The PDK used here is IHP SG13G2 with a modified .lib file: the timing, capacitance and power values were changed, while the .lef, .gds and wire RC files are unchanged. All results below are for the modified .lib, and differ from what the original PDK gives.

==> src/rtl/pipe_idexe_fwd.sv <==
// ID/EXE boundary: operand forwarding from EXE/MEM, load-use interlock with bubble
// injection, the ID/EXE pipeline register and a saturating interlock-cycle counter.
module pipe_idexe_fwd (
    input  logic        clock,
    input  logic        reset,
    input  logic        dwreg,
    input  logic        dm2reg,
    input  logic        dwmem,
    input  logic        djal,
    input  logic        daluimm,
    input  logic        dshift,
    input  logic [3:0]  daluc,
    input  logic [4:0]  drn,
    input  logic [4:0]  rs,
    input  logic [4:0]  rt,
    input  logic        users,
    input  logic        usert,
    input  logic [31:0] qa,
    input  logic [31:0] qb,
    input  logic [31:0] dimm,
    input  logic [31:0] dpc4,
    input  logic [31:0] ealu,
    input  logic [4:0]  ern,
    input  logic        mwreg,
    input  logic        mm2reg,
    input  logic [4:0]  mrn,
    input  logic [31:0] malu,
    input  logic [31:0] mmo,
    output logic        wpcir,
    output logic [1:0]  fwda,
    output logic [1:0]  fwdb,
    output logic        ewreg,
    output logic        em2reg,
    output logic        ewmem,
    output logic        ejal,
    output logic        ealuimm,
    output logic        eshift,
    output logic [3:0]  ealuc,
    output logic [4:0]  ern0,
    output logic [31:0] ea,
    output logic [31:0] eb,
    output logic [31:0] eimm,
    output logic [31:0] epc4,
    output logic [31:0] stall_cnt
);

    logic        stall;
    logic        exe_hit_a, exe_hit_b;
    logic        mem_hit_a, mem_hit_b;
    logic [31:0] fwd_a_val, fwd_b_val;

    always_comb begin
        // A load in EXE cannot forward; it either stalls or is picked up from MEM next cycle.
        exe_hit_a = ewreg & (ern != 5'd0) & (ern == rs) & ~em2reg;
        exe_hit_b = ewreg & (ern != 5'd0) & (ern == rt) & ~em2reg;
        mem_hit_a = mwreg & (mrn != 5'd0) & (mrn == rs);
        mem_hit_b = mwreg & (mrn != 5'd0) & (mrn == rt);

        fwda = 2'd0;
        if (exe_hit_a) begin
            fwda = 2'd1;
        end else if (mem_hit_a) begin
            fwda = mm2reg ? 2'd3 : 2'd2;
        end

        fwdb = 2'd0;
        if (exe_hit_b) begin
            fwdb = 2'd1;
        end else if (mem_hit_b) begin
            fwdb = mm2reg ? 2'd3 : 2'd2;
        end
    end

    always_comb begin
        fwd_a_val = qa;
        unique case (fwda)
            2'd0: fwd_a_val = qa;
            2'd1: fwd_a_val = ealu;
            2'd2: fwd_a_val = malu;
            2'd3: fwd_a_val = mmo;
            default: fwd_a_val = qa;
        endcase

        fwd_b_val = qb;
        unique case (fwdb)
            2'd0: fwd_b_val = qb;
            2'd1: fwd_b_val = ealu;
            2'd2: fwd_b_val = malu;
            2'd3: fwd_b_val = mmo;
            default: fwd_b_val = qb;
        endcase
    end

    always_comb begin
        stall = ewreg & em2reg & (ern != 5'd0) &
                ((users & (ern == rs)) | (usert & (ern == rt)));
        wpcir = ~stall;
    end

    always_ff @(posedge clock or posedge reset) begin
        if (reset) begin
            ewreg     <= 1'b0;
            em2reg    <= 1'b0;
            ewmem     <= 1'b0;
            ejal      <= 1'b0;
            ealuimm   <= 1'b0;
            eshift    <= 1'b0;
            ealuc     <= 4'd0;
            ern0      <= 5'd0;
            ea        <= 32'd0;
            eb        <= 32'd0;
            eimm      <= 32'd0;
            epc4      <= 32'd0;
            stall_cnt <= 32'd0;
        end else if (stall) begin
            ewreg     <= 1'b0;
            em2reg    <= 1'b0;
            ewmem     <= 1'b0;
            ejal      <= 1'b0;
            ealuimm   <= 1'b0;
            eshift    <= 1'b0;
            ealuc     <= 4'd0;
            ern0      <= 5'd0;
            ea        <= 32'd0;
            eb        <= 32'd0;
            eimm      <= 32'd0;
            epc4      <= 32'd0;
            if (stall_cnt != 32'hFFFF_FFFF) begin
                stall_cnt <= stall_cnt + 32'd1;
            end
        end else begin
            ewreg     <= dwreg;
            em2reg    <= dm2reg;
            ewmem     <= dwmem;
            ejal      <= djal;
            ealuimm   <= daluimm;
            eshift    <= dshift;
            ealuc     <= daluc;
            ern0      <= drn;
            ea        <= fwd_a_val;
            eb        <= fwd_b_val;
            eimm      <= dimm;
            epc4      <= dpc4;
        end
    end

endmodule

==> config.mk <==
export PLATFORM = ihp-sg13g2
export DESIGN_NAME = pipe_idexe_fwd
export DESIGN_NICKNAME = d
export VERILOG_FILES = /design/src/rtl/pipe_idexe_fwd.sv
export SDC_FILE = /design/constraint.sdc
export NUM_CORES = 1
export LEC_CHECK = 0
export BUFFER_PORTS_ARGS = -buffer_cell sg13g2_buf_2
export CAP_MARGIN = 20
export CORE_ASPECT_RATIO = 0.6
export CORE_MARGIN = 20
export CORE_UTILIZATION = 32
export CTS_CLUSTER_SIZE = 7
export DETAILED_ROUTE_END_ITERATION = 7
export LIB_FILES = /design/modified/sg13g2_stdcell_typ_1p20V_25C.lib
export SYNTH_ARGS = -nofsm -noshare
export SYNTH_HDL_FRONTEND = slang
export SYNTH_SLANG_ARGS = --single-unit
==> constraint.sdc <==
create_clock -name clock -period 4.6 [get_ports clock]
set_input_delay 0.69 -clock clock [delete_from_list [all_inputs] [get_ports clock]]
set_output_delay 0.69 -clock clock [all_outputs]
set_load 0.02 [all_outputs]
==> ihp-sg13g2_excerpts/config.mk <==
# Excerpt of ihp-sg13g2/config.mk
# A value set with ?= is a default, which the design's own settings replace.
export DONT_USE_CELLS += \
sg13g2_lgcp_1 \
sg13g2_sighold \
sg13g2_slgcp_1 \
sg13g2_dfrbp_2
export IO_PLACER_V ?= Metal2
export IO_PLACER_H ?= Metal3
export MIN_ROUTING_LAYER    ?= Metal2
export MAX_ROUTING_LAYER    ?= Metal5
==> ihp-sg13g2_excerpts/tech.lef <==
# Excerpt of ihp-sg13g2/lef/sg13g2_tech.lef
LAYER Metal1
  TYPE ROUTING ;
  DIRECTION HORIZONTAL ;
  PITCH 0.42 ;
  WIDTH 0.16 ;
END Metal1
LAYER Metal2
  TYPE ROUTING ;
  DIRECTION VERTICAL ;
  PITCH 0.48 ;
  WIDTH 0.20 ;
END Metal2
LAYER Metal3
  TYPE ROUTING ;
  DIRECTION HORIZONTAL ;
  PITCH 0.42 ;
  WIDTH 0.20 ;
END Metal3
LAYER Metal4
  TYPE ROUTING ;
  DIRECTION VERTICAL ;
  PITCH 0.48 ;
  WIDTH 0.20 ;
END Metal4
LAYER Metal5
  TYPE ROUTING ;
  DIRECTION HORIZONTAL ;
  PITCH 0.42 ;
  WIDTH 0.20 ;
END Metal5
# Excerpt of ihp-sg13g2/lef/sg13g2_stdcell.lef
SITE CoreSite
  CLASS CORE ;
  SIZE 0.48 BY 3.78 ;
END CoreSite
==> ihp-sg13g2_excerpts/setRC.tcl <==
# Excerpt of ihp-sg13g2/setRC.tcl
# kohm/um and pF/um, for estimates until the routed wires are extracted.
set_layer_rc -layer Metal2 -resistance 2.53519E-03 -capacitance 1.69121E-04
set_layer_rc -layer Metal3 -resistance 1.54329E-03 -capacitance 1.82832E-04
set_layer_rc -layer Metal4 -resistance 6.31424E-04 -capacitance 1.66454E-04
set_layer_rc -layer Metal5 -resistance 6.84051E-04 -capacitance 8.57431E-05
set_wire_rc -signal -resistance 2.07259E-03 -capacitance 1.73072E-04
set_wire_rc -clock -resistance 2.48603E-03 -capacitance 1.44812E-04
==> ihp-sg13g2_excerpts/modified/cells.lib <==
/* modified .lib (not the original values) */
/* Excerpt of the modified library that the flow read. Cells: for some kinds of gate, the type with
   the most instances after synthesis (run 1). Some cells of the worst setup path after layout (run
   1) are included. Delay tables are given for some arcs of that path, cut to the rows and columns
   near its slews and loads. Further tables are examples, with their first few index points only.
   Everything else is left out. */
/* /design/modified/sg13g2_stdcell_typ_1p20V_25C.lib (modified) */
library (sg13g2_stdcell_typ_1p20V_25C) {
  delay_model : table_lookup;
  capacitive_load_unit (1,pf);
  leakage_power_unit : "1pW";
  time_unit : "1ns";
  voltage_unit : "1V";
  nom_voltage : 1.2;
  power_lut_template (POWER_7x7ds1) {
    variable_1 : input_transition_time;
    variable_2 : total_output_net_capacitance;
  }
  lu_table_template (TIMING_DELAY_7x7ds1) {
    variable_1 : input_net_transition;
    variable_2 : total_output_net_capacitance;
  }
  power_lut_template (passive_POWER_7x1ds1) {
    variable_1 : input_transition_time;
  }
  cell (sg13g2_a21oi_1) {
    area : 9.072;
    cell_leakage_power : 95.0159;
    pin (Y) {
      direction : "output";
      function : "!((A1*A2)+B1)";
      timing () {
        related_pin : "A1";
        timing_sense : negative_unate;
        timing_type : combinational;
        cell_rise (TIMING_DELAY_7x7ds1) {
          index_1 ("0.0186, 0.0966, 0.174");
          index_2 ("0.001, 0.0234");
          values ( \
            "0.0347135, 0.13224", \
            "0.0537594, 0.15626", \
            "0.0641851, 0.176454" \
          );
        }
      }
    }
    pin (A1) {
      direction : "input";
      capacitance : 0.00298378;
      rise_capacitance : 0.00295606;
      fall_capacitance : 0.0030115;
    }
    pin (A2) {
      direction : "input";
      capacitance : 0.003019;
      rise_capacitance : 0.00306486;
      fall_capacitance : 0.00297313;
    }
    pin (B1) {
      direction : "input";
      capacitance : 0.00284951;
      rise_capacitance : 0.00291931;
      fall_capacitance : 0.00277971;
    }
  }
  cell (sg13g2_and2_1) {
    area : 9.072;
    cell_leakage_power : 123.849;
    pin (X) {
      direction : "output";
      function : "(A*B)";
      timing () {
        related_pin : "A";
        timing_sense : positive_unate;
        timing_type : combinational;
        cell_rise (TIMING_DELAY_7x7ds1) {
          index_1 ("0.0186, 0.0966");
          index_2 ("0.001, 0.0234, 0.039");
          values ( \
            "0.0344747, 0.0702426, 0.0929682", \
            "0.0512133, 0.0874874, 0.110173" \
          );
        }
      }
    }
    pin (A) {
      direction : "input";
      capacitance : 0.00350873;
      rise_capacitance : 0.00351123;
      fall_capacitance : 0.00350622;
    }
    pin (B) {
      direction : "input";
      capacitance : 0.00349985;
      rise_capacitance : 0.00357351;
      fall_capacitance : 0.00342618;
    }
  }
  cell (sg13g2_buf_1) {
    area : 7.2576;
    cell_leakage_power : 89.3568;
    pin (X) {
      direction : "output";
      function : "A";
      timing () {
        related_pin : "A";
        timing_sense : positive_unate;
        timing_type : combinational;
        cell_rise (TIMING_DELAY_7x7ds1) {
          index_1 ("0.3294, 0.6408, 1.263");
          index_2 ("0.0234, 0.039, 0.0648");
          values ( \
            "0.17838, 0.216644, 0.279661", \
            "0.219127, 0.257063, 0.320001", \
            "0.277351, 0.315219, 0.377654" \
          );
        }
      }
    }
    pin (A) {
      direction : "input";
      capacitance : 0.0028066;
      rise_capacitance : 0.00284299;
      fall_capacitance : 0.00277022;
    }
  }
  cell (sg13g2_dfrbpq_1) {
    area : 48.9888;
    cell_leakage_power : 684.091;
    pin (Q) {
      direction : "output";
      function : "IQ";
      timing () {
        related_pin : "CLK";
        timing_sense : non_unate;
        timing_type : rising_edge;
        cell_rise (TIMING_DELAY_7x7ds1) {
          index_1 ("0.0186, 0.0966, 0.174");
          index_2 ("0.001, 0.0234, 0.039");
          values ( \
            "0.112545, 0.15952, 0.190708", \
            "0.139596, 0.186985, 0.218256", \
            "0.158077, 0.20538, 0.236643" \
          );
        }
      }
    }
    pin (CLK) {
      direction : "input";
      capacitance : 0.00384986;
      rise_capacitance : 0.0041274;
      fall_capacitance : 0.00352605;
      internal_power () {
        rise_power (passive_POWER_7x1ds1) {
          index_1 ("0.0186, 0.0966, 0.174");
          values ( \
            "0.0082851, 0.00799537, 0.00801517" \
          );
        }
      }
    }
    pin (D) {
      direction : "input";
      capacitance : 0.00197327;
      rise_capacitance : 0.00195925;
      fall_capacitance : 0.00198731;
    }
    pin (RESET_B) {
      direction : "input";
      capacitance : 0.00707046;
      rise_capacitance : 0.00708426;
      fall_capacitance : 0.00705895;
    }
    ff (IQ,IQN) {
      clear : "RESET_B'";
      clocked_on : "CLK";
      next_state : "D";
    }
  }
  cell (sg13g2_inv_1) {
    area : 5.4432;
    cell_leakage_power : 86.9444;
    pin (Y) {
      direction : "output";
      function : "!(A)";
      timing () {
        related_pin : "A";
        timing_sense : negative_unate;
        timing_type : combinational;
        cell_rise (TIMING_DELAY_7x7ds1) {
          index_1 ("0.0186, 0.0966, 0.174");
          index_2 ("0.001, 0.0234, 0.039");
          values ( \
            "0.0156292, 0.0645216, 0.0973841", \
            "0.0302734, 0.096808, 0.13098", \
            "0.0375891, 0.122383, 0.16054" \
          );
        }
      }
    }
    pin (A) {
      direction : "input";
      capacitance : 0.0041578;
      rise_capacitance : 0.00423284;
      fall_capacitance : 0.00408278;
    }
  }
  cell (sg13g2_mux2_1) {
    area : 18.144;
    cell_leakage_power : 364.582;
    pin (X) {
      direction : "output";
      function : "(!S*A0)+(S*A1)";
      timing () {
        related_pin : "A0";
        timing_sense : positive_unate;
        timing_type : combinational;
        cell_rise (TIMING_DELAY_7x7ds1) {
          index_1 ("0.0186, 0.0966, 0.174");
          index_2 ("0.001, 0.0234, 0.039");
          values ( \
            "0.043547, 0.0824729, 0.10694", \
            "0.0631221, 0.102231, 0.126752", \
            "0.0764428, 0.116044, 0.140644" \
          );
        }
      }
    }
    pin (A0) {
      direction : "input";
      capacitance : 0.00397619;
      rise_capacitance : 0.0040369;
      fall_capacitance : 0.00391545;
    }
    pin (A1) {
      direction : "input";
      capacitance : 0.00412499;
      rise_capacitance : 0.00418547;
      fall_capacitance : 0.00406452;
    }
    pin (S) {
      direction : "input";
      capacitance : 0.00722194;
      rise_capacitance : 0.00728812;
      fall_capacitance : 0.00715576;
    }
  }
  cell (sg13g2_nand2_1) {
    area : 7.2576;
    cell_leakage_power : 112.119;
    pin (Y) {
      direction : "output";
      function : "!(A*B)";
      internal_power () {
        related_pin : "B";
        rise_power (POWER_7x7ds1) {
          index_1 ("0.0186, 0.0966, 0.174");
          index_2 ("0.001, 0.0234, 0.039");
          values ( \
            "0.00210997, 0.00226955, 0.00224286", \
            "0.00194495, 0.00212231, 0.00212793", \
            "0.00207079, 0.0020556, 0.00209574" \
          );
        }
      }
    }
    pin (A) {
      direction : "input";
      capacitance : 0.00378057;
      rise_capacitance : 0.00383521;
      fall_capacitance : 0.00372593;
    }
    pin (B) {
      direction : "input";
      capacitance : 0.00390134;
      rise_capacitance : 0.0040558;
      fall_capacitance : 0.00374686;
    }
  }
  cell (sg13g2_nand3_1) {
    area : 9.072;
    pin (Y) {
      direction : "output";
      function : "!(A*B*C)";
      timing () {
        related_pin : "C";
        timing_sense : negative_unate;
        timing_type : combinational;
        cell_fall (TIMING_DELAY_7x7ds1) {
          index_1 ("0.0186, 0.0966, 0.174");
          index_2 ("0.001, 0.0234");
          values ( \
            "0.0320046, 0.107807", \
            "0.04642, 0.125307", \
            "0.0559378, 0.140102" \
          );
        }
      }
    }
    pin (A) {
      direction : "input";
      capacitance : 0.0037725;
      rise_capacitance : 0.00381962;
      fall_capacitance : 0.00372538;
    }
    pin (B) {
      direction : "input";
      capacitance : 0.00394243;
      rise_capacitance : 0.00408053;
      fall_capacitance : 0.00380433;
    }
    pin (C) {
      direction : "input";
      capacitance : 0.00390271;
      rise_capacitance : 0.00406133;
      fall_capacitance : 0.0037441;
    }
  }
  cell (sg13g2_nor2b_1) {
    area : 9.072;
    cell_leakage_power : 184.966;
    pin (Y) {
      direction : "output";
      function : "!(A+!B_N)";
    }
    pin (A) {
      direction : "input";
      capacitance : 0.00426828;
      rise_capacitance : 0.00437617;
      fall_capacitance : 0.00416039;
    }
    pin (B_N) {
      direction : "input";
      capacitance : 0.00330826;
      rise_capacitance : 0.00335235;
      fall_capacitance : 0.00326418;
    }
  }
  cell (sg13g2_nor4_2) {
    area : 21.7728;
    pin (Y) {
      direction : "output";
      function : "!(A+B+C+D)";
      timing () {
        related_pin : "B";
        timing_sense : negative_unate;
        timing_type : combinational;
        cell_rise (TIMING_DELAY_7x7ds1) {
          index_1 ("0.0186, 0.0966, 0.174");
          index_2 ("0.0468, 0.078, 0.1296");
          values ( \
            "0.266846, 0.396006, 0.609295", \
            "0.285536, 0.414954, 0.628729", \
            "0.300399, 0.430091, 0.643965" \
          );
        }
      }
    }
    pin (A) {
      direction : "input";
      capacitance : 0.00840796;
      rise_capacitance : 0.00831083;
      fall_capacitance : 0.00850508;
    }
    pin (B) {
      direction : "input";
      capacitance : 0.00834705;
      rise_capacitance : 0.00832172;
      fall_capacitance : 0.00837237;
    }
    pin (C) {
      direction : "input";
      capacitance : 0.00828121;
      rise_capacitance : 0.00832222;
      fall_capacitance : 0.0082402;
    }
    pin (D) {
      direction : "input";
      capacitance : 0.0080796;
      rise_capacitance : 0.00834927;
      fall_capacitance : 0.00780992;
    }
  }
  cell (sg13g2_o21ai_1) {
    area : 9.072;
    cell_leakage_power : 168.431;
    pin (Y) {
      direction : "output";
      function : "!((A1+A2)*B1)";
      timing () {
        related_pin : "A1";
        timing_sense : negative_unate;
        timing_type : combinational;
        cell_rise (TIMING_DELAY_7x7ds1) {
          index_1 ("0.0186, 0.0966");
          index_2 ("0.001, 0.0234");
          values ( \
            "0.0360944, 0.120759", \
            "0.0514881, 0.138257" \
          );
        }
      }
      internal_power () {
        related_pin : "B1";
        rise_power (POWER_7x7ds1) {
          index_1 ("0.0186, 0.0966, 0.174");
          index_2 ("0.001, 0.0234, 0.039");
          values ( \
            "0.00155353, 0.00202463, 0.00201764", \
            "0.00141284, 0.00180812, 0.00184387", \
            "0.00154886, 0.00167542, 0.0018005" \
          );
        }
      }
    }
    pin (A1) {
      direction : "input";
      capacitance : 0.00350641;
      rise_capacitance : 0.00360275;
      fall_capacitance : 0.00341008;
    }
    pin (A2) {
      direction : "input";
      capacitance : 0.00347422;
      rise_capacitance : 0.00366864;
      fall_capacitance : 0.00327981;
    }
    pin (B1) {
      direction : "input";
      capacitance : 0.00333802;
      rise_capacitance : 0.0034316;
      fall_capacitance : 0.00324443;
    }
  }
  cell (sg13g2_or4_1) {
    area : 14.5152;
    cell_leakage_power : 147.69;
    pin (X) {
      direction : "output";
      function : "(A+B+C+D)";
      timing () {
        related_pin : "A";
        timing_sense : positive_unate;
        timing_type : combinational;
        cell_rise (TIMING_DELAY_7x7ds1) {
          index_1 ("0.0186, 0.0966, 0.174");
          index_2 ("0.001, 0.0234, 0.039");
          values ( \
            "0.0439075, 0.0891742, 0.117894", \
            "0.0719095, 0.117077, 0.145807", \
            "0.0912594, 0.137229, 0.165855" \
          );
        }
      }
    }
    pin (A) {
      direction : "input";
      capacitance : 0.00367475;
      rise_capacitance : 0.00369345;
      fall_capacitance : 0.00365605;
    }
    pin (B) {
      direction : "input";
      capacitance : 0.00354595;
      rise_capacitance : 0.0035958;
      fall_capacitance : 0.00349613;
    }
    pin (C) {
      direction : "input";
      capacitance : 0.00349943;
      rise_capacitance : 0.00357183;
      fall_capacitance : 0.00342706;
    }
    pin (D) {
      direction : "input";
      capacitance : 0.00338285;
      rise_capacitance : 0.00353093;
      fall_capacitance : 0.00323477;
    }
  }
  cell (sg13g2_xnor2_1) {
    area : 14.5152;
    cell_leakage_power : 225.93;
    pin (Y) {
      direction : "output";
      function : "!(A^B)";
      timing () {
        related_pin : "A";
        timing_sense : non_unate;
        timing_type : combinational;
        cell_rise (TIMING_DELAY_7x7ds1) {
          index_1 ("0.0186, 0.0966");
          index_2 ("0.001, 0.0234, 0.039");
          values ( \
            "0.041341, 0.141675, 0.210024", \
            "0.0622727, 0.166123, 0.234748" \
          );
        }
      }
    }
    pin (A) {
      direction : "input";
      capacitance : 0.00758942;
      rise_capacitance : 0.00763422;
      fall_capacitance : 0.00754461;
    }
    pin (B) {
      direction : "input";
      capacitance : 0.00686922;
      rise_capacitance : 0.00689797;
      fall_capacitance : 0.00684046;
    }
  }
}
# results with the modified .lib
* Word level (Yosys, flattened, before mapping) *
Cells that the tools add are included.

word-level totals
  register bits after elaboration = 175
  input port bits = 265
  output and inout port bits = 180
  word-level logic and storage cells = 65

operators by class
  $add $sub $neg = 1
  equality and inequality tests = 11
  multiplexer cells = 19
  bitwise operators = 16
  reduce and logical (&&, ||, !) cells = 5

operators by type and width
  kind                                                                   number
  32-bit one-hot mux with 4 select lines                                 2
  32-bit 2-to-1 mux                                                      4
  32-bit by 1-bit adder with 32-bit output, second input constant        1
  32-bit != test, second input constant                                  1
  5-bit equality test                                                    4
  1-bit AND                                                              13
  5-bit nonzero test                                                     2
  2-bit equality test, second input constant                             4
  2-bit 2-to-1 mux                                                       4
  1-bit 2-to-1 mux                                                       7
  5-bit 2-to-1 mux                                                       1
  2-bit by 1-bit equality test with 1-bit output, second input constant  2
  2-bit logical NOT                                                      2
  4-bit 2-to-1 mux                                                       1
  1-bit NOT                                                              2
  2-bit AND reduction                                                    1
  1-bit bitwise OR                                                       1

* Logic depth before layout (Yosys ltp) *
Gate-level depths: netlist (run 1).

  word-level depth = 8
  gate-level depth with buffers = 10
  depth with buffers taken out = 7

* Worst setup path before layout (run 1) *
Ideal clock, no wire load.

  path type = input port to output port
  start point = input rs[0]
  end point = output fwda[1]
  arrival = 1.365 ns
  data required time = 3.910 ns
  path slack = 2.545 ns
  stages = 6
  buffers on the path = 2
  cell sequence = xnor2_1 -> nand3_1 -> nor4_2 -> buf_2 -> buf_1 -> nor2b_1

on the way
  longest elaborated chain between the ends = 4
  elaborated cells on any way between the ends = 7
  those cells by class = eq/ne (2); mux (2); bitwise (3)

RTL lines
  what                                                  RTL line  source
  start: declaration                                    14        input logic [4:0] rs,
  5-bit equality test (on tied branches)                56, 54
  1-bit AND (on tied branches)                          56, 54
  2-bit 2-to-1 mux / 1-bit AND (equally long branches)  62, 54
  2-bit 2-to-1 mux *                                    60        if (exe_hit_a) begin
  end: declaration                                      30        output logic [1:0] fwda,

Mark *: on every way between the ends. The rest lies on a longest branch, timed or not.

* Worst setup path after layout (run 1) *
Same ends and word-level chain as after synthesis.

* The excerpt's cells in the synthesized netlist (run 1) *
cells by type
  cell type                      number  area of all instances (um^2)
  dfrbpq_1                       175     8573.0
  nand2_1                        134     972.5
  o21ai_1                        130     1179.4
  and2_1                         84      762.0
  nor2b_1                        37      335.7
  a21oi_1                        32      290.3
  buf_1                          27      196.0
  xnor2_1                        25      362.9
  nand3_1                        16      145.2
  nor4_2                         8       174.2
  inv_1                          7       38.1
  or4_1                          3       43.5
  mux2_1                         1       18.1
  types not in the excerpt (19)  102     1288.2
  all cells                      781     14379.1

* Worst setup path after layout (run 1), arc by arc *
Extracted parasitics: loads include the wires, and delays are computed at the effective capacitance, not at the whole load.

launch
  path type = input port to output port
  input arrival = 0.6900 ns

arc by arc
  cell type  timing arc  edges         wire delay to the input (ns)  input transition (ns)  fanout  load capacitance (pF)  arc delay (ns)
  buf_2      A to X      rise to rise  0.0001                        0.0001                 2       0.0224                 0.0700
  xnor2_1    A to Y      rise to rise  0.0003                        0.0481                 1       0.0083                 0.0822
  nand3_1    C to Y      rise to fall  0.0001                        0.0746                 1       0.0116                 0.0792
  nor4_2     B to Y      fall to rise  0.0002                        0.0671                 8       0.0572                 0.3202
  buf_1      A to X      rise to rise  0.0031                        0.3634                 7       0.0320                 0.2036
  nor2b_1    B_N to Y    rise to rise  0.0004                        0.1211                 1       0.0045                 0.0928
  buf_2      A to X      rise to rise  0.0000                        0.0525                 1       0.0239                 0.0945

end of the path
  arrival = 1.6370 ns
  data required time = 3.9100 ns
  path slack = 2.2730 ns

# results with the modified .lib
==> results of run 1 <==
==> cells by family (layout without fill, tap and decap cells) <==
logic type | Yosys count | in the layout | share of synthesized area (%)
xor+xnor | 49 | 49 | 4.95
simple gates | 331 | 331 | 20.5
flops | 175 | 175 | 59.6
compound gates | 166 | 166 | 10.6
buf+inv | 59 | 610 | 4.20
mux | 1 | 1 | 0.126
==> path summary, 6_finish.rpt <==
check                                to  depth (start not counted)  slack (ps)
max                             fwda[1]                          7        2270
min                        stall_cnt[8]                          1         220
max reg2reg                stall_cnt[5]                          9        3220
min in group asynchronous      eimm[17]                          3         760
max in group asynchronous       epc4[4]                          6        3020
min reg2reg                stall_cnt[8]                          1         220
==> metrics by stage <==
step / total power, uW / std cells / area [um2] / util, %
2_1_floorplan: 1780 / 781 / 14400 / -
3_3_place_gp: 1930 / 1268 / 18500 / 42.7
3_5_place_dp: 1930 / 1268 / 18500 / 42.7
4_1_cts: 3330 / 1332 / 20100 / 46.4
5_1_grt: 3430 / 1332 / 20100 / 46.4
6_report: 3300 / 1332 / 20100 / 46.4
==> routing by layer <==
| metal | track usage (%) | up-vias | part of all wire, % | wire length (um) |
|---|---|---|---|---|
| Metal4 | 0.0536 | 2 | 1.7 | 730 |
| Metal5 | 0 | - | 0.016 | 7 |
| Metal1 | - | 3819 | - | - |
| Metal2 | 21.2 | 3406 | 54 | 23700 |
| Metal3 | 14.0 | 116 | 44 | 19000 |
==> state kept, by name, summed over array words and instances (netlist names), 4 cells and up <==
name	cells
eb	32
epc4	32
eimm	32
stall_cnt	32
ealuc	4
ea	32
ern0	5
==> placed cells by master (no fill, tap or decap), types with 22 or more instances in the layout <==
| cell type | synthesis | layout |
|---|---|---|
| buf_2 | 9 | 444 |
| dfrbpq_1 | 175 | 175 |
| nand2_1 | 134 | 134 |
| o21ai_1 | 130 | 130 |
| buf_1 | 27 | 94 |
| and2_1 | 84 | 84 |
| nor2b_1 | 37 | 37 |
| buf_8 | 7 | 33 |
| a21oi_1 | 32 | 32 |
| xnor2_1 | 25 | 25 |
| xor2_1 | 24 | 24 |
| inv_1 | 7 | 22 |
==> cell type report <==
class	count	area (um2)	area share (%)
Clock buffer	49	1500	7.48
Clock inverter	15	81.6	0.406
Inverter	8	45.4	0.225
Multi-Input combinational cell	547	5200	25.9
Sequential cell	175	8570	42.6
Timing Repair Buffer	538	4710	23.4
==> power groups by stage <==
stage	clock [uW]	sequential, uW	combinational, uW
finish	1380	1600	319
global placement	0	1610	320
floorplan	0	1670	108
global route	1480	1600	347
detailed placement	0	1610	322
CTS	1410	1600	322
==> reports/metrics.cfg, run 1 <==
[worst_setup_path]
crit_path_start=rs[0]
crit_family=simple AND/OR/NAND/NOR gates
worstPathMaxFanout=8
crit_required_ps=3910
critical_path_arrival_ps=1640
crit_chain=buf_2 -> xnor2_1 -> nand3_1 -> nor4_2 -> buf_1 -> nor2b_1 -> buf_2
path_class=input port to primary output
cp_common_cell=buf_2
crit_buf_inv=3
startpoint_type=input port
crit_path_max_incr_delay_ps=320
cpMaxStageDelayCell=nor4_2
end_kind=primary output
reg2reg_from=ewreg

[synthesis]
ys_seq_elements=175
synth_top_area_share_pct=59.6
ys_top_cells_by_area=dfrbpq_1 60%, o21ai_1 8.2%, nand2_1 6.8%, and2_1 5.3%, xnor2_1 2.5%
syn_nets=1046
synth-main-ff-cell=dfrbpq_1
synth_cells=781
yosysUniqueCellTypes=32
synth_most_common_cell=dfrbpq_1
syn_area_per_cell_um2=18.4
yosys-top-cells-count=175 x dfrbpq_1, 134 x nand2_1, 130 x o21ai_1
synth_warnings=1
syn_area_mm2=0.0144
synth_top_cell_by_area=dfrbpq_1
yosysSeqAreaShare_pct=59.6

[global_routing]
grt_max_degree=17
grt_pass1_vias=7647
grt_usage_pct=8.63
grt_antenna_before_repair=0
grt_pass1_wl_mm=62.0
grt_overflow=0

[min_path]
hold_class=register to register
hold_start=stall_cnt[8]

[placed_design]
pre_cts_ws_ps=2270
dp_hpwl_mm=36.5
globalplace.congestion=0.613
io_buffers=444

[clock_tree]
cts_tree=built
root_buffer=buf_8
clk_latency_ps=350
hold_buffers=0
clk_pin_slew_ps=30
cts_max_level=5
cts_inserted_buffers=49
clock-sinks=175
clk_path_buf_depth=3
postCtsSetupRepairBufs=0
post_cts_resized=0

[sta]
hold_viol=0
drv_slew=0
period_share_pct=50.6
hold_slack_ps=216
fin_worst_skew_ps=3.80
rsz0062_at_grt=no
worst_slack_ps=2270
min_period_ps=2330
maxSlewHeadroom_pct=85.5
worstMarginPinSlew_ps=363
max_freq_mhz=430
setup_violations=0
drv_fanout=1
setup-tns-final_ps=0

[power_and_ir_drop]
clockPowerShare_pct=41.9
power_frac_comb_pct=9.7
power.switching_uw=822
seq_power_share_pct=48.4
ir_drop_mv=3.16
p_per_area_mw_per_mm2=164
netSwitchingFraction_pct=24.9
p_int_uw=2480
p_leak_uw=2.36

[drt]
drtIter0Drc=407
antenna_left=0
drc=0
wl_mm=43.4
via_per_inst=5.51
wl_per_cell_um=32.6
vias=7343
firstDrtPassIters=5

[layout]
layout-drive-gt1-share_pct=38.2
layout.nets=1584
fillers=2576
antennaDiodeCount=0
syn2layout_area_growth_pct=39.9

[die]
die_y_um=204
floorplan.initialDensity_pct=33.2
io_pins=445
die_x_um=314
nWellTaps=0
rows=42
core_area_mm2=0.0434
dieArea_mm2=0.0640

[status]
violations=max-fanout violations
status=finished with violations

[job]
cap_viol_max_count=0

Note: power is estimated with default switching activity, not from simulation.
==> run 2: changes to the inputs <==
--- a/config.mk
+++ b/config.mk
@@ -5,6 +5,7 @@
 export SDC_FILE = /design/constraint.sdc
 export NUM_CORES = 1
 export LEC_CHECK = 0
+export ABC_AREA = 1
 export BUFFER_PORTS_ARGS = -buffer_cell sg13g2_buf_2
 export CAP_MARGIN = 20
 export CORE_ASPECT_RATIO = 0.6
==> constraint.sdc (replaced) <==
create_clock -name clock -period 2.2 [get_ports clock]
set_input_delay 0.33 -clock clock [delete_from_list [all_inputs] [get_ports clock]]
set_output_delay 0.33 -clock clock [all_outputs]
set_load 0.02 [all_outputs]
# results with the modified .lib
==> reports/metrics.cfg, run 2 <==
[status]
status=finished with violations
violations=max-fanout violations

[placed_design]
pre_cts_ws_ps=396
dp_hpwl_mm=40.5
io_buffers=444
globalplace.congestion=0.614

[worst_setup_path]
crit_family=simple AND/OR/NAND/NOR gates
crit_required_ps=2380
crit_buf_inv=3
end_kind=register
cp_common_cell=nand4_1
cpMaxStageDelayCell=dfrbpq_1
crit_path_max_incr_delay_ps=180
startpoint_type=register
path_class=register to register
crit_chain=and2_2 -> nand4_1 -> nor2b_2 -> nand4_1 -> nor2b_2 -> nand4_1 -> nor2b_2 -> nand4_1 -> nor2b_2 -> nand4_1 -> nand2_2 -> buf_1 -> buf_1 -> buf_1 -> nand2_1 -> o21ai_1
worstPathMaxFanout=7
critical_path_arrival_ps=1870

[power_and_ir_drop]
p_leak_uw=2.44
p_per_area_mw_per_mm2=369
seq_power_share_pct=42.1
clockPowerShare_pct=49.3
power_frac_comb_pct=8.7
p_int_uw=5990
netSwitchingFraction_pct=24.7
ir_drop_mv=8.13
power.switching_uw=1970

[sta]
hold_viol=0
fin_worst_skew_ps=20.4
drv_fanout=1
maxSlewHeadroom_pct=83.8
setup_violations=0
period_share_pct=76.9
max_freq_mhz=591
min_period_ps=1690
worstMarginPinSlew_ps=406
hold_slack_ps=171
drv_slew=0
worst_slack_ps=509
setup-tns-final_ps=0
rsz0062_at_grt=no

[drt]
antenna_left=0
drc=0
wl_mm=47.8
via_per_inst=5.49
drtIter0Drc=353
vias=8002
wl_per_cell_um=32.8
firstDrtPassIters=5

[layout]
final_cell_mix=452 x buf_2, 264 x nand2_1, 175 x dfrbpq_1
multiInputGateArea_mm2=0.00572
antennaDiodeCount=0
layout-drive-gt1-share_pct=35.3
seqCellArea_mm2=0.00857
fillers=2673
final_common_cell=buf_2
syn2layout_area_growth_pct=44.3
layout.nets=1709

[clock_tree]
root_buffer=buf_16
cts_max_level=5
hold_buffers=0
post_cts_resized=0
cts_inserted_buffers=49
cts_tree=built
clk_path_buf_depth=3
clk_pin_slew_ps=20
clk_latency_ps=280
clock-sinks=175
postCtsSetupRepairBufs=0

[global_routing]
grt_usage_pct=9.36
grt_antenna_before_repair=0
grt_pass1_wl_mm=69.0
grt_overflow=0
grt_pass1_vias=8634
grt_max_degree=17

[synthesis]
syn_area_mm2=0.0150
synth_top_cell_by_area=dfrbpq_1
syn_area_per_cell_um2=16.8
synth_most_common_cell=nand2_1
ys_seq_elements=175
synth-main-ff-cell=dfrbpq_1
synth_top_area_share_pct=57.3
yosysUniqueCellTypes=26
synth_cells=888
ys_top_cells_by_area=dfrbpq_1 57%, nand2_1 13%, nor2b_1 4.9%, and2_1 4.2%, nand4_1 3.7%
yosys-top-cells-count=264 x nand2_1, 175 x dfrbpq_1, 81 x nor2b_1
syn_nets=1153
synth_warnings=1
yosysSeqAreaShare_pct=57.3

[die]
core_area_mm2=0.0453
nWellTaps=0
dieArea_mm2=0.0662
die_y_um=207
floorplan.initialDensity_pct=33.0
die_x_um=319
rows=43
io_pins=445

[min_path]
hold_class=input port to register

[job]
cap_viol_max_count=0

-- run 2: cell types whose count changed in the layout (fill, tap and decap cells not counted), sizes merged, moves of 18 or more --
| cell | before | now |
|---|---|---|
| nand3 | 16 | 34 |
| inv | 23 | 45 |
| nor2b | 37 | 89 |
| a21oi | 32 | 1 |
| nand4 | 12 | 51 |
| a22oi | 1 | 26 |
| o21ai | 130 | 34 |
| nand2 | 134 | 266 |
-- run 2: final timing paths --
path                               start            end  slack [ps]  cells after the start
min reg2reg                stall_cnt[26]  stall_cnt[26]         210                      2
min                             dimm[15]       eimm[15]         170                      2
max                         stall_cnt[0]  stall_cnt[16]         510                     16
min in group asynchronous          reset       epc4[29]         300                      2
max reg2reg                 stall_cnt[0]  stall_cnt[16]         510                     16
max in group asynchronous          reset         ea[23]        1260                      5
-- run 2: power groups by stage --
stage	clock, uW	sequential, uW	combinational (uW)
floorplan	0	3470	223
global placement	0	3370	691
detailed placement	0	3370	695
CTS	3980	3350	698
global route	4120	3360	749
finish	3920	3350	689
-- run 2: cell type report --
type	count	area share, %
clock inverter	15	0.378
timing repair buffer	551	22.3
sequential	175	39.7
clock buffer	49	10.3
multi-input combinational	637	26.5
inverter	30	0.765
-- run 2: logic make-up after synthesis --
| family | share of synthesized area, % |
|---|---|
| AO/OA/AOI/OAI | 4.01 |
| XOR/XNOR | 4.08 |
| buffers and inverters | 4.42 |
| flip-flops | 57.3 |
| AND/OR/NAND/NOR | 30.2 |
-- run 2: layer usage --
metal   GRT usage (%)  wire (um)  part of all wire (%)  vias up
Metal2           22.0      24400                    51     3673
Metal1              -          -                     -     4154
Metal5              0          0                     0        -
Metal4          0.463       1430                   3.0        0
Metal3           15.7      22000                    46      175
-- run 2: per-stage QoR --
stage	power [uW]	cells	util (%)	area, um2
4_1_cts	8030	1457	47.6	21600
5_1_grt	8230	1457	47.6	21600
3_3_place_gp	4060	1393	42.5	19300
3_5_place_dp	4060	1393	42.5	19300
6_report	7960	1457	47.6	21600
2_1_floorplan	3690	888	-	15000
==> run 3: changes to the inputs <==
==> constraint.sdc (replaced) <==
create_clock -name clock -period 1.35 [get_ports clock]
set_input_delay 0.2025 -clock clock [delete_from_list [all_inputs] [get_ports clock]]
set_output_delay 0.2025 -clock clock [all_outputs]
set_load 0.02 [all_outputs]
# results with the modified .lib
==> reports/metrics.cfg, run 3 (synthesis gave the netlist of run 2 again) <==
[sta]
max_freq_mhz=797
maxSlewHeadroom_pct=88.9
min_period_ps=1250
worst_slack_ps=96.1
setup_violations=0
fin_worst_skew_ps=26.3
hold_slack_ps=51.3
drv_slew=0
period_share_pct=92.9
rsz0062_at_grt=yes
hold_viol=0
worstMarginPinSlew_ps=279
drv_fanout=1

[worst_setup_path]
crit_path_end=stall_cnt[6]
crit_path_start=stall_cnt[0]
crit_path_max_incr_delay_ps=140
timing.rr.end=stall_cnt[6]
crit_family=simple AND/OR/NAND/NOR gates
critical_path_arrival_ps=1440
r2r_slack_ps=100
cp_common_cell=nand4_1
worstPathMaxFanout=7
crit_chain=and2_2 -> nand4_1 -> nor2b_2 -> nand4_1 -> nor2b_2 -> nand4_1 -> nor2b_2 -> nand4_1 -> nor2b_2 -> nand4_1 -> nand2_2 -> buf_8 -> buf_2 -> nand2_1 -> o21ai_1
end_kind=register
crit_required_ps=1530
rr_worst_depth=15
cp_num_cells=15
path_class=register to register
reg2reg_from=stall_cnt[0]
cpMaxStageDelayCell=dfrbpq_2
crit_buf_inv=2
startpoint_type=register

[placed_design]
dp_hpwl_mm=40.8
pre_cts_ws_ps=-22.6
io_buffers=444
globalplace.congestion=0.618

[drt]
wl_per_cell_um=32.9
drc=0
firstDrtPassIters=4
antenna_left=0
vias=8634
drtIter0Drc=317
via_per_inst=5.55
wl_mm=51.2
wl_metal3_mm=23.1
top_layer_used=Metal5
wirelength_metal2_mm=26.7
dr_wl_metal4_mm=1.37

[global_routing]
grt_pass1_vias=8981
grt_pass1_wl_mm=72.9
grt_max_degree=17
grt_overflow=0
grt_usage_pct=9.82
grt_antenna_before_repair=0

[clock_tree]
clk_pin_slew_ps=20
clock-sinks=175
clk_path_buf_depth=3
root_buffer=buf_16
cts_tree=built
cts_inserted_buffers=49
cts_max_level=5
clk_latency_ps=290

[die]
io_pins=445
dieArea_mm2=0.0662
floorplan.initialDensity_pct=33.0
core_area_mm2=0.0453
die_y_um=207
die_x_um=319
nWellTaps=0
rows=43

[min_path]
hold_class=input port to register

[layout]
final_common_cell=buf_2
layout.nets=1809
syn2layout_area_growth_pct=55.5
layout-drive-gt1-share_pct=36.8
fillers=2568
final_cell_mix=477 x buf_2, 264 x nand2_1, 172 x dfrbpq_1
antennaDiodeCount=0

[power_and_ir_drop]
seq_power_share_pct=41.5
netSwitchingFraction_pct=25.1
clockPowerShare_pct=49.0
p_int_uw=9850
power_frac_comb_pct=9.5
p_per_area_mw_per_mm2=566
p_leak_uw=2.29
ir_drop_mv=14.0
power.switching_uw=3300

[job]
cap_viol_max_count=0

[status]
status=finished with violations
violations=max-fanout violations

-- run 3: cell count changes in the layout (fill, tap and decap cells not counted), sizes merged --
cell and change:
dlygate4sd3 +57, buf +43
-- run 3: what timing repair did --
action / CTS / global route
hold endpoints to repair: 43 / 14
hold buffers: 43 / 14
pin swaps: 0 / 2
cloned: 0 / 0
setup buffers: 1 / 8
endpoints found under the setup margin: 2 / 21
resized for setup: 0 / 9
-- run 3: worst min-delay path by stage --
stage / from / cells past startpoint / to / slack, ps
after floorplan: stall_cnt[23] / 2 / stall_cnt[23] / 220
after global placement: stall_cnt[13] / 2 / stall_cnt[13] / 200
after detailed placement: stall_cnt[13] / 2 / stall_cnt[13] / 200
after CTS: dpc4[5] / 2 / epc4[5] / 1
after global routing: drn[4] / 2 / ern0[4] / -0.3
final: drn[4] / 2 / ern0[4] / 50
-- run 3: area by class of cell --
| type | count | area (um2) | area share (%) |
|---|---|---|---|
| Inverter | 30 | 169 | 0.725 |
| Timing Repair Buffer | 651 | 6490 | 27.9 |
| Clock buffer | 49 | 2220 | 9.56 |
| Multi-Input combinational cell | 637 | 5720 | 24.6 |
| Sequential cell | 175 | 8580 | 36.9 |
| Clock inverter | 15 | 81.6 | 0.351 |
-- run 3: metrics by stage --
step / instance area (um2) / power, uW / util [%] / setup TNS [ps] / std cells
final: 23300 / 13200 / 51.3 / 0 / 1557
after global routing: 23300 / 13600 / 51.3 / -25.3 / 1557
after CTS: 22900 / 13200 / 50.6 / 0 / 1535
after detailed placement: 19900 / 6640 / 43.9 / -156 / 1427
after global placement: 19900 / 6630 / 43.9 / 0 / 1425
after floorplan: 15000 / 6010 / - / 0 / 888
-- run 3: power by group through the flow --
stage | combinational, uW | clock [uW] | sequential [uW]
after floorplan | 364 | 0 | 5640
after global routing | 1350 | 6760 | 5470
after global placement | 1150 | 0 | 5470
final | 1260 | 6440 | 5460
after CTS | 1230 | 6520 | 5450
after detailed placement | 1160 | 0 | 5480
-- run 3: layer usage --
metal / vias to the layer above / GRT usage, %
Metal1: 4364 / -
Metal4: 4 / 0.291
Metal3: 233 / 16.2
Metal2: 4033 / 23.6
Metal5: - / 0
